<file path="config.mk">
export PLATFORM = asap7
export DESIGN_NAME = median_window_3x3_gen
export DESIGN_NICKNAME = d
export VERILOG_FILES = /design/src/rtl/median_window_3x3_gen.sv
export SDC_FILE = /design/constraint.sdc
export NUM_CORES = 1
export LEC_CHECK = 0
export ABC_AREA = 1
export BUFFER_PORTS_ARGS = -buffer_cell BUFx3_ASAP7_75t_R
export CELL_PAD_IN_SITES_DETAIL_PLACEMENT = 1
export CELL_PAD_IN_SITES_GLOBAL_PLACEMENT = 1
export CORE_MARGIN = 1
export CORE_UTILIZATION = 50
export CORNER = WC
export DETAILED_ROUTE_END_ITERATION = 8
export PLACE_DENSITY = 0.83
export REMOVE_ABC_BUFFERS = 1
export SLEW_MARGIN = 25
export SYNTH_ARGS = -nofsm -noshare
export SYNTH_HDL_FRONTEND = slang
export SYNTH_SLANG_ARGS = --single-unit
</file>
<file path="constraint.sdc">
# times in ps, capacitances in fF
create_clock -name clk -period 720 [get_ports clk]
set_input_delay 36 -clock clk [delete_from_list [all_inputs] [get_ports clk]]
set_output_delay 36 -clock clk [all_outputs]
set_load 3 [all_outputs]
</file>
<file path="src/rtl/median_window_3x3_gen.sv">
// Streaming 3x3 window generator: two circular line buffers plus a column shift register.
// Optional `MEDIAN_WIN_COORD_EN adds registered window-centre coordinates (win_row, win_col).
module median_window_3x3_gen #(
    parameter int DATA_W = 8,
    parameter int IMG_W  = 8,
    parameter int IMG_H  = 8
) (
    input  logic                  clk,
    input  logic                  rst,
    input  logic                  in_valid,
    input  logic [DATA_W-1:0]     in_pixel,
    input  logic                  sof,
    output logic                  win_valid,
    output logic [9*DATA_W-1:0]   win,
    output logic                  frame_done
`ifdef MEDIAN_WIN_COORD_EN
    ,
    output logic [$clog2(IMG_H)-1:0] win_row,
    output logic [$clog2(IMG_W)-1:0] win_col
`endif
);

    localparam int CW = $clog2(IMG_W);
    localparam int RW = $clog2(IMG_H);

    logic [CW-1:0]     col;
    logic [RW-1:0]     row;
    logic [CW-1:0]     cur_col;
    logic [RW-1:0]     cur_row;
    logic              last_col;
    logic              last_row;
    logic              emit;
    logic              frame_end;

    logic [DATA_W-1:0] lb_a [IMG_W];
    logic [DATA_W-1:0] lb_b [IMG_W];
    logic [DATA_W-1:0] tap_a;
    logic [DATA_W-1:0] tap_b;

    // Window columns: left_q is the oldest column, mid_q the next; rows indexed top to bottom.
    logic [DATA_W-1:0] left_q  [3];
    logic [DATA_W-1:0] mid_q   [3];
    logic [DATA_W-1:0] new_col [3];
    logic [9*DATA_W-1:0] next_win;

    // sof forces the current pixel to be treated as (0,0).
    always_comb begin
        cur_col   = sof ? '0 : col;
        cur_row   = sof ? '0 : row;
        last_col  = (cur_col == CW'(IMG_W - 1));
        last_row  = (cur_row == RW'(IMG_H - 1));
        emit      = in_valid && (cur_row >= RW'(2)) && (cur_col >= CW'(2));
        frame_end = last_row && last_col;
    end

    always_ff @(posedge clk or posedge rst) begin
        if (rst) begin
            col <= '0;
            row <= '0;
        end else if (in_valid) begin
            if (last_col) begin
                col <= '0;
                row <= last_row ? '0 : cur_row + RW'(1);
            end else begin
                col <= cur_col + CW'(1);
                row <= cur_row;
            end
        end else if (sof) begin
            col <= '0;
            row <= '0;
        end
    end

    assign tap_a = lb_a[cur_col];
    assign tap_b = lb_b[cur_col];

    // Line memory is intentionally unreset: rows 0 and 1 never produce a window.
    always_ff @(posedge clk) begin
        if (in_valid) begin
            lb_b[cur_col] <= tap_a;
            lb_a[cur_col] <= in_pixel;
        end
    end

    always_comb begin
        new_col[0] = tap_b;
        new_col[1] = tap_a;
        new_col[2] = in_pixel;
        next_win   = '0;
        for (int unsigned r = 0; r < 3; r++) begin
            next_win[(r*3+0)*DATA_W +: DATA_W] = left_q[r];
            next_win[(r*3+1)*DATA_W +: DATA_W] = mid_q[r];
            next_win[(r*3+2)*DATA_W +: DATA_W] = new_col[r];
        end
    end

    always_ff @(posedge clk or posedge rst) begin
        if (rst) begin
            for (int unsigned r = 0; r < 3; r++) begin
                left_q[r] <= '0;
                mid_q[r]  <= '0;
            end
        end else if (in_valid) begin
            for (int unsigned r = 0; r < 3; r++) begin
                left_q[r] <= mid_q[r];
                mid_q[r]  <= new_col[r];
            end
        end
    end

    always_ff @(posedge clk or posedge rst) begin
        if (rst) begin
            win_valid  <= 1'b0;
            win        <= '0;
            frame_done <= 1'b0;
        end else begin
            win_valid  <= emit;
            frame_done <= emit && frame_end;
            if (emit) begin
                win <= next_win;
            end
        end
    end

`ifdef MEDIAN_WIN_COORD_EN
    always_ff @(posedge clk or posedge rst) begin
        if (rst) begin
            win_row <= '0;
            win_col <= '0;
        end else if (emit) begin
            win_row <= cur_row - RW'(1);
            win_col <= cur_col - CW'(1);
        end
    end
`endif

endmodule
</file>
==> results.sh, run 1 <==
export IMPL_cts_post_setup_buffers_inserted=0
export IMPL_via_per_inst=6.76
export IMPL_netlist_instances=1251
export IMPL_synth_cell_type_count=24
export IMPL_cts_tree="built"
export IMPL_required_ps=818
export IMPL_ant_nets=0
export IMPL_avgSynthCellArea_sq_um=0.143
export IMPL_place_worst_setup_slack_ps=204
export IMPL_crit_arrival_ps=610
export IMPL_p_leak_nw=2050
export IMPL_hold_class="in -> reg"
export IMPL_overflow=0
export IMPL_dieArea_sq_um=438
export IMPL_fin_crit_ps=512
export IMPL_dp_hpwl_um=2240
export IMPL_worstPathMaxFanout=19
export IMPL_synth_main_ff_cell="DFFHQNx1"
export IMPL_yosys_warnings=1
export IMPL_cp_start_kind="flip-flop"
export IMPL_fin_ws_ps=208
export IMPL_track_usage=0.0974
export IMPL_final_common_cell="NOR2x1"
export IMPL_core_area_sq_um=351
export IMPL_areaGrowthSynthToFinish_pct=13.1
export IMPL_irDropWorstVdd_mv=1.51
export IMPL_fillers=2477
export IMPL_dieHeight_um=20.9
export IMPL_grt_max_degree=58
export IMPL_vias=11100
export IMPL_finalHoldViolations=0
export IMPL_grt_pass1_vias=11100
export IMPL_ys_seq_area_frac=0.480
export IMPL_nets=1490
export IMPL_clockBufferDepth=3
export IMPL_wl_per_cell_um=2.10
export IMPL_routabilityCongestion=0.563
export IMPL_skew_ps=9.38
export IMPL_portBuffers=85
export IMPL_grt_pass1_wl_um=5570
export IMPL_hold_start="in_pixel[1]"
export IMPL_rsz0062_at_grt="false"
export IMPL_pin_count=86
export IMPL_fp_dieW_um=20.9
export IMPL_drive_gt1_frac=0.209
export IMPL_status="finished clean"
export IMPL_async_reset_ff_frac=0.500
export IMPL_max_cap_violations=0
export IMPL_r2r_start="col[1]"
export IMPL_first_iter_violations=139
export IMPL_first_pass_iters=4
export IMPL_insertedDiodeCount=0
export IMPL_h_tree_depth=2
export IMPL_worstSetupEndpointType="flip-flop"
export IMPL_min_period_over_period=0.711
export IMPL_setup_viol=0
export IMPL_wirelength_um=3440
export IMPL_clock_sinks=256
export IMPL_clk_pin_slew_worst_paths_ps=22
export IMPL_stdcell_area_sq_um=202
export IMPL_start_util=0.510
export IMPL_fmax_mhz=1950
export IMPL_worst_slew_pin_slew_ps=220
export IMPL_drc=0
export IMPL_startpoint="col[1]"
export IMPL_cts_root_buf="BUFx4"
export IMPL_numCtsBuffers=34
export IMPL_synth_area_sq_um=179
export IMPL_maxSlewHeadroom=0.311
export IMPL_clock_latency_ps=134
export IMPL_placed_cell_area_sq_um=192
export IMPL_powerDensity_nw_per_um2=5190
export IMPL_slew_viol_final=0
export IMPL_path_class="reg -> reg"
export IMPL_final_cell_mix="227 x NOR2x1, 150 x AOI21x1, 133 x AO21x1"
export IMPL_ys_seq_elements=256
export IMPL_num_rows=69
[area by class of cell]
cell class / count / area, sq um / share of cell area
Clock buffer: 62 / 8.76 / 0.0433
Tap cell: 138 / 4.02 / 0.0199
Sequential cell: 256 / 85.8 / 0.424
Multi-Input combinational cell: 771 / 79.2 / 0.391
Tie cell: 128 / 5.60 / 0.0277
Timing Repair Buffer: 150 / 12.9 / 0.0639
Inverter: 137 / 6.12 / 0.0302
[sequential cells by signal, summed over array words and instances, names as in the netlist]
signal      count
win            72
lb_a           64
lb_b           64
left_q         24
mid_q          24
col             3
row             3
frame_done      1
win_valid       1
[per-layer routing]
metal,routed length (um),GRT usage
M7,0,0
M6,0,0
M5,81,0.0182
M4,267,0.0223
M3,1720,0.205
M2,1370,0.229
[synthesized netlist by cell type (2+ instances only)]
library cell  count  area, sq um
BUFx6f           13         1.90
NOR3x1           61         9.78
NOR2x2            8         1.17
OA21x2           25         2.55
DFFHQNx1        128         37.3
NAND2x2           3        0.437
AOI21x1         150         17.5
OAI21x1          49         5.72
BUFx3            34         2.97
AND3x1            5        0.437
AO21x1          133         11.6
DFFASRHQNx1     128         48.5
INVx2             4        0.233
XOR2x2            4        0.642
AND2x2           52         4.55
BUFx4f            4        0.467
AND2x4            2        0.292
NAND2x1          50         4.37
NOR2x1          227         19.9
INVx1           133         5.82
BUFx2            35         2.55
[power breakdown]
part | internal (mW) | leakage, nW | switching (mW) | total [mW]
logic | 0.126 | 1190 | 0.153 | 0.280
clock network | 0.173 | 157 | 0.116 | 0.289
registers | 0.425 | 712 | 0.0551 | 0.481
[worst max-delay path, stage by stage (launching register included)]
cell and delay (ps):
DFFASRHQNx1 128, NOR2x1 38, BUFx2 125, OAI21x1 48
AOI21x1 27, NOR2x1 74, AOI21x1 31
[stage by stage]
stage | power (mW) | hold WS [ps] | instances | util | TNS (ps)
2_1_floorplan | 0.724 | 27.9 | 1292 | - | -99004
3_3_place_gp | 0.761 | 69.1 | 1549 | 0.545 | 0
3_5_place_dp | 0.767 | 68.7 | 1551 | 0.546 | 0
4_1_cts | 1.06 | 0.300 | 1638 | 0.576 | 0
5_1_grt | 1.09 | 0.951 | 1642 | 0.577 | 0
6_report | 1.05 | 8.19 | 1642 | 0.577 | 0
[cells by family (layout without fill, tap and decap cells)]
family | count (synthesis) | in the layout | share of synthesized area
other cells | 1 | 128 | 0.000244
xor+xnor | 4 | 4 | 0.00358
compound gates | 357 | 357 | 0.209
flops | 256 | 256 | 0.480
simple gates | 410 | 410 | 0.230
buf+inv | 223 | 349 | 0.0779
[worst paths after layout]
kind	end	slack, ps	depth (start not counted)
hold / removal	mid_q[1]	8	4
max in group asynchronous	left_q[7]	616	5
hold reg to reg	left_q[11]	97	2
setup reg to reg	win[43]	208	6
setup / recovery	win[43]	208	6
min in group asynchronous	left_q[1]	33	5
[timing repair]
item                      CTS  global route
resized for setup           0             0
hold buffers               25             4
hold endpoints to repair  125             7
Power figures use the tool's default switching activity.
==> run 2: changes to the inputs <==
Settings changed: ABC_AREA 1 to 0, CORE_UTILIZATION 50 to 45, PLACE_DENSITY 0.83 to 0.79.
Clock period 720 ps to 438 ps, I/O delays scaled along.
==> results.sh, run 2 <==
export IMPL_ant_nets=0
export IMPL_wirelength_um=3850
export IMPL_synth_cell_type_count=36
export IMPL_grt_max_degree=44
export IMPL_setup_viol=33
export IMPL_fp_dieW_um=21.3
export IMPL_r2r_slack_ps=-13
export IMPL_m4_length_um=383
export IMPL_hold_class="in -> reg"
export IMPL_rsz0062_at_grt="true"
export IMPL_worst_slew_pin_slew_ps=156
export IMPL_ys_seq_elements=256
export IMPL_max_cap_violations=0
export IMPL_status="finished, violations left"
export IMPL_wl_m2_um=1490
export IMPL_nets=1477
export IMPL_clk_pin_slew_worst_paths_ps=24
export IMPL_min_to="lb_a[0][3]"
export IMPL_cts_root_buf="BUFx4"
export IMPL_min_delay_path_depth=5
export IMPL_slew_viol_final=0
export IMPL_clockBufferDepth=3
export IMPL_areaGrowthSynthToFinish_pct=19.9
export IMPL_yosys_warnings=1
export IMPL_top_regs="win x72, lb_a x64, lb_b x64"
export IMPL_path_class="reg -> reg"
export IMPL_numCtsBuffers=34
export IMPL_violations="setup timing"
export IMPL_via_per_inst=7.03
export IMPL_worstPathMaxFanout=7
export IMPL_synth_top_cells_by_area="DFFASRHQNx1 29%, DFFHQNx1 22%, OA21x2 8.0%, AO21x1 6.9%, NAND2x1 6.9%"
export IMPL_cp_start_kind="flip-flop"
export IMPL_maxSlewHeadroom=0.513
export IMPL_finalHoldViolations=0
export IMPL_wl_per_cell_um=2.36
export IMPL_netlist_instances=1159
export IMPL_routabilityCongestion=0.555
export IMPL_synth_commonest_cells="131 x AO21x1, 131 x NAND2x1, 131 x OA21x2"
export IMPL_pin_count=86
export IMPL_overflow=0
export IMPL_fmax_mhz=2220
export IMPL_drc=0
export IMPL_grt_pass1_wl_um=5870
export IMPL_skew_ps=10.3
export IMPL_cts_tree="built"
export IMPL_synth_area_sq_um=167
export IMPL_synth_top_area_share=0.290
export IMPL_m3_length_um=1890
export IMPL_hold_start="in_valid"
export IMPL_ys_seq_area_frac=0.514
export IMPL_dieArea_sq_um=452
export IMPL_place_worst_setup_slack_ps=-7.98
export IMPL_irDropWorstVdd_mv=2.47
export IMPL_final_common_cell="OA21x2"
export IMPL_num_rows=71
export IMPL_dieHeight_um=21.3
export IMPL_first_iter_violations=252
export IMPL_min_period_over_period=1.03
export IMPL_regMostFlops="win"
export IMPL_final_cell_mix="131 x OA21x2, 130 x NAND2x1, 130 x AO21x1"
export IMPL_r2r_start="col[0]"
export IMPL_required_ps=543
export IMPL_async_reset_ff_frac=0.500
export IMPL_worstSetupEndpointType="flip-flop"
export IMPL_portBuffers=85
export IMPL_largest_reg_flops=72
export IMPL_insertedDiodeCount=0
export IMPL_dp_hpwl_um=2480
export IMPL_powerDensity_nw_per_um2=8700
export IMPL_grt_pass1_vias=10800
export IMPL_vias=11500
export IMPL_drive_gt1_frac=0.369
export IMPL_p_leak_nw=2230
export IMPL_start_util=0.453
export IMPL_crit_arrival_ps=556
export IMPL_core_area_sq_um=369
export IMPL_clock_latency_ps=137
export IMPL_rr_endpoint="win[42]"
export IMPL_synth_main_ff_cell="DFFHQNx1"
export IMPL_clock_sinks=256
export IMPL_avgSynthCellArea_sq_um=0.144
export IMPL_h_tree_depth=2
export IMPL_track_usage=0.101
export IMPL_synth_top_area_cell="DFFASRHQNx1"
export IMPL_reg2reg_depth=7
export IMPL_fin_ws_ps=-13.3
export IMPL_total_power_mw=1.74
export IMPL_fin_crit_ps=451
export IMPL_post_route_util=0.544
export IMPL_first_pass_iters=4
run 2: layer usage:
metal,part of all wire,vias to the layer above,GRT usage
M7,0,-,0
M6,0,0,0
M5,0.021,0,0.0185
M4,0.10,101,0.0269
M3,0.49,571,0.207
M2,0.39,6495,0.239
M1,-,4295,-
run 2: repair_timing:
item / 4_1_cts / 5_1_grt
pin swaps: 4 / 19
setup endpoints to repair: 24 / 116
gates cloned: 1 / 4
setup buffers: 8 / 15
endpoints found under the hold margin: 142 / 0
hold buffers: 38 / 0
run 2: how the worst max path moves through the flow:
stage | endpoint | slack [ps] | depth (start not counted) | from
2_1_floorplan | mid_q[15] | -495 | 5 | col[0]
3_3_place_gp | mid_q[14] | -7 | 6 | col[0]
3_5_place_dp | mid_q[14] | -8 | 6 | col[0]
4_1_cts | mid_q[15] | -6 | 7 | col[0]
5_1_grt | win[46] | -22 | 7 | col[0]
6_report | win[42] | -13 | 7 | col[0]
run 2: critical path, stage by stage (launching register included):
cell and delay, ps:
DFFASRHQNx1 126, BUFx10 62, BUFx12f 31, AND2x4 28, AO21x1 34, AOI211x1 38, OR2x2 58, OA21x2 38
run 2: cells by family (layout without fill, tap and decap cells):
kind of cell	count (synthesis)	in the layout	share of synthesized area
buf+inv	202	404	0.0734
other cells	1	128	0.000262
xor+xnor	4	4	0.00393
simple gates	332	333	0.176
compound gates	364	364	0.233
flops	256	256	0.514
run 2: power breakdown:
group | internal, mW | switching (mW)
Sequential | 0.703 | 0.0887
Clock | 0.283 | 0.194
Combinational | 0.261 | 0.213
Total | 1.25 | 0.496
run 2: layout make-up:
class	instances	area, sq um
clock buffer	57	8.50
clock inverter	3	0.160
fill	2510	168
inverter	113	5.16
multi-input combinational	701	69.6
sequential	256	85.8
tap	142	4.14
tie	128	5.60
timing repair buffer	231	21.3
run 2: per-stage QoR:
stage / cells / hold slack, ps / TNS (ps) / area, sq um
finish: 1631 / 13.0 / -202 / 200
global route: 1631 / 7.53 / -745 / 200
CTS: 1613 / 12.9 / -21.2 / 197
detailed placement: 1506 / 64.1 / -42.6 / 185
global placement: 1506 / 67.3 / -18.8 / 185
floorplan: 1197 / 32.5 / -106844 / 165
==> run 3: changes to the inputs <==
Settings changed: CELL_PAD_IN_SITES_DETAIL_PLACEMENT 1 to not set, CELL_PAD_IN_SITES_GLOBAL_PLACEMENT 1 to not set, CORE_UTILIZATION 45 to 55.
==> results.sh, run 3 (synthesis results as in run 2) <==
export IMPL_pin_count=86
export IMPL_clk_pin_slew_worst_paths_ps=24
export IMPL_total_power_mw=1.73
export IMPL_placed_cell_area_sq_um=184
export IMPL_dieHeight_um=19.4
export IMPL_dieArea_sq_um=377
export IMPL_worstPathMaxFanout=16
export IMPL_routabilityCongestion=0.584
export IMPL_first_iter_violations=268
export IMPL_p_seq_frac=0.457
export IMPL_finalHoldViolations=0
export IMPL_startpoint="col[0]"
export IMPL_p_leak_nw=2180
export IMPL_fp_dieW_um=19.4
export IMPL_nets=1470
export IMPL_fin_ws_ps=-0.447
export IMPL_areaGrowthSynthToFinish_pct=18.7
export IMPL_wirelength_um=3280
export IMPL_fin_crit_ps=438
export IMPL_vias=11400
export IMPL_violations="setup timing"
export IMPL_maxSlewHeadroom=0.521
export IMPL_cts_tree="built"
export IMPL_overflow=0
export IMPL_drc=0
export IMPL_grt_max_degree=52
export IMPL_via_per_inst=7.07
export IMPL_rsz0062_at_grt="true"
export IMPL_clock_sinks=256
export IMPL_final_cell_mix="131 x NAND2x1, 131 x OA21x2, 131 x AO21x1"
export IMPL_worstSetupEndpointType="flip-flop"
export IMPL_required_ps=550
export IMPL_numCtsBuffers=31
export IMPL_first_pass_iters=4
export IMPL_path_class="reg -> reg"
export IMPL_irDropWorstVdd_mv=2.83
export IMPL_clockPowerShare=0.279
export IMPL_status="finished, violations left"
export IMPL_h_tree_depth=1
export IMPL_cts_root_buf="BUFx4"
export IMPL_hold_class="in -> reg"
export IMPL_regMostFlops="win"
export IMPL_setup_viol=1
export IMPL_largest_reg_flops=72
export IMPL_portBuffers=85
export IMPL_clockBufferDepth=3
export IMPL_clock_latency_ps=151
export IMPL_power_switching_uw=485
export IMPL_hold_start="in_pixel[6]"
export IMPL_grt_pass1_vias=10100
export IMPL_slew_viol_final=0
export IMPL_skew_ps=13.0
export IMPL_ant_nets=0
export IMPL_place_worst_setup_slack_ps=2.63
export IMPL_core_area_sq_um=300
export IMPL_drive_gt1_frac=0.367
export IMPL_crit_arrival_ps=551
export IMPL_num_rows=64
export IMPL_power_frac_comb=0.265
export IMPL_powerDensity_nw_per_um2=8740
export IMPL_dp_cells=1492
export IMPL_r2r_start="col[0]"
export IMPL_grt_pass1_wl_um=5200
export IMPL_stdcell_count=1611
export IMPL_post_route_util=0.660
export IMPL_swShare=0.280
export IMPL_worst_slew_pin_slew_ps=153
export IMPL_track_usage=0.103
export IMPL_fmax_mhz=2280
export IMPL_p_int_mw=1.25
export IMPL_start_util=0.556
export IMPL_stdcell_area_sq_um=198
export IMPL_max_cap_violations=0
export IMPL_dp_hpwl_um=2230
export IMPL_cp_start_kind="flip-flop"
export IMPL_wl_per_cell_um=2.04
export IMPL_top_regs="win x72, lb_a x64, lb_b x64"
export IMPL_min_period_over_period=1.00
export IMPL_insertedDiodeCount=0
[run 3: power by group through the flow]
stage          logic [mW]  registers, mW  clock network (mW)
6_report            0.459          0.791               0.483
5_1_grt             0.481          0.798               0.505
4_1_cts             0.450          0.791               0.486
3_5_place_dp        0.438          0.805                   0
3_3_place_gp        0.432          0.804                   0
2_1_floorplan       0.344          0.801                   0
[run 3: final timing paths]
| kind | end | slack (ps) | depth (start not counted) |
|---|---|---|---|
| max | mid_q[15] | -0.4 | 8 |
| min | lb_a[4][6] | 7 | 5 |
| max reg2reg | mid_q[15] | -0.4 | 8 |
| min reg2reg | left_q[21] | 85 | 1 |
| max in group asynchronous | win[7] | 330 | 7 |
| min in group asynchronous | win[70] | 23 | 7 |
[run 3: stage by stage]
stage          hold WS [ps]  setup TNS (ps)
2_1_floorplan          32.5         -106844
3_3_place_gp           71.9               0
3_5_place_dp           72.6               0
4_1_cts                1.15               0
5_1_grt                2.02            -115
6_report               6.79          -0.447
[run 3: repair_timing]
action | 4_1_cts | 5_1_grt
pin swaps | 2 | 3
hold endpoints to repair | 167 | 10
setup buffers | 4 | 9
setup endpoints to repair | 15 | 76
gates cloned | 0 | 3
hold buffers | 43 | 2
[run 3: worst max-delay path, stage by stage, from the launching register on]
cell and delay [ps]:
DFFASRHQNx1 114, BUFx3 54, BUFx12f 36, NAND2x1 18, OA211x2 43, AOI211x1 20, AOI211x1 39, BUFx3 44
AO21x1 30
[run 3: metal layers]
metal / part of all wire / wire length [um] / GRT usage
M4: 0.10 / 343 / 0.0174
M6: 0 / 0 / 0
M3: 0.48 / 1580 / 0.209
M2: 0.39 / 1270 / 0.259
M5: 0.028 / 91 / 0.0204
M7: 0 / 0 / 0
[run 3: cell type report]
type | count | area, sq um
tap | 128 | 3.73
multi-input combinational | 700 | 69.0
sequential | 256 | 85.8
inverter | 113 | 5.13
clock inverter | 2 | 0.175
tie | 128 | 5.60
clock buffer | 56 | 8.68
fill | 1532 | 102
timing repair buffer | 228 | 20.2
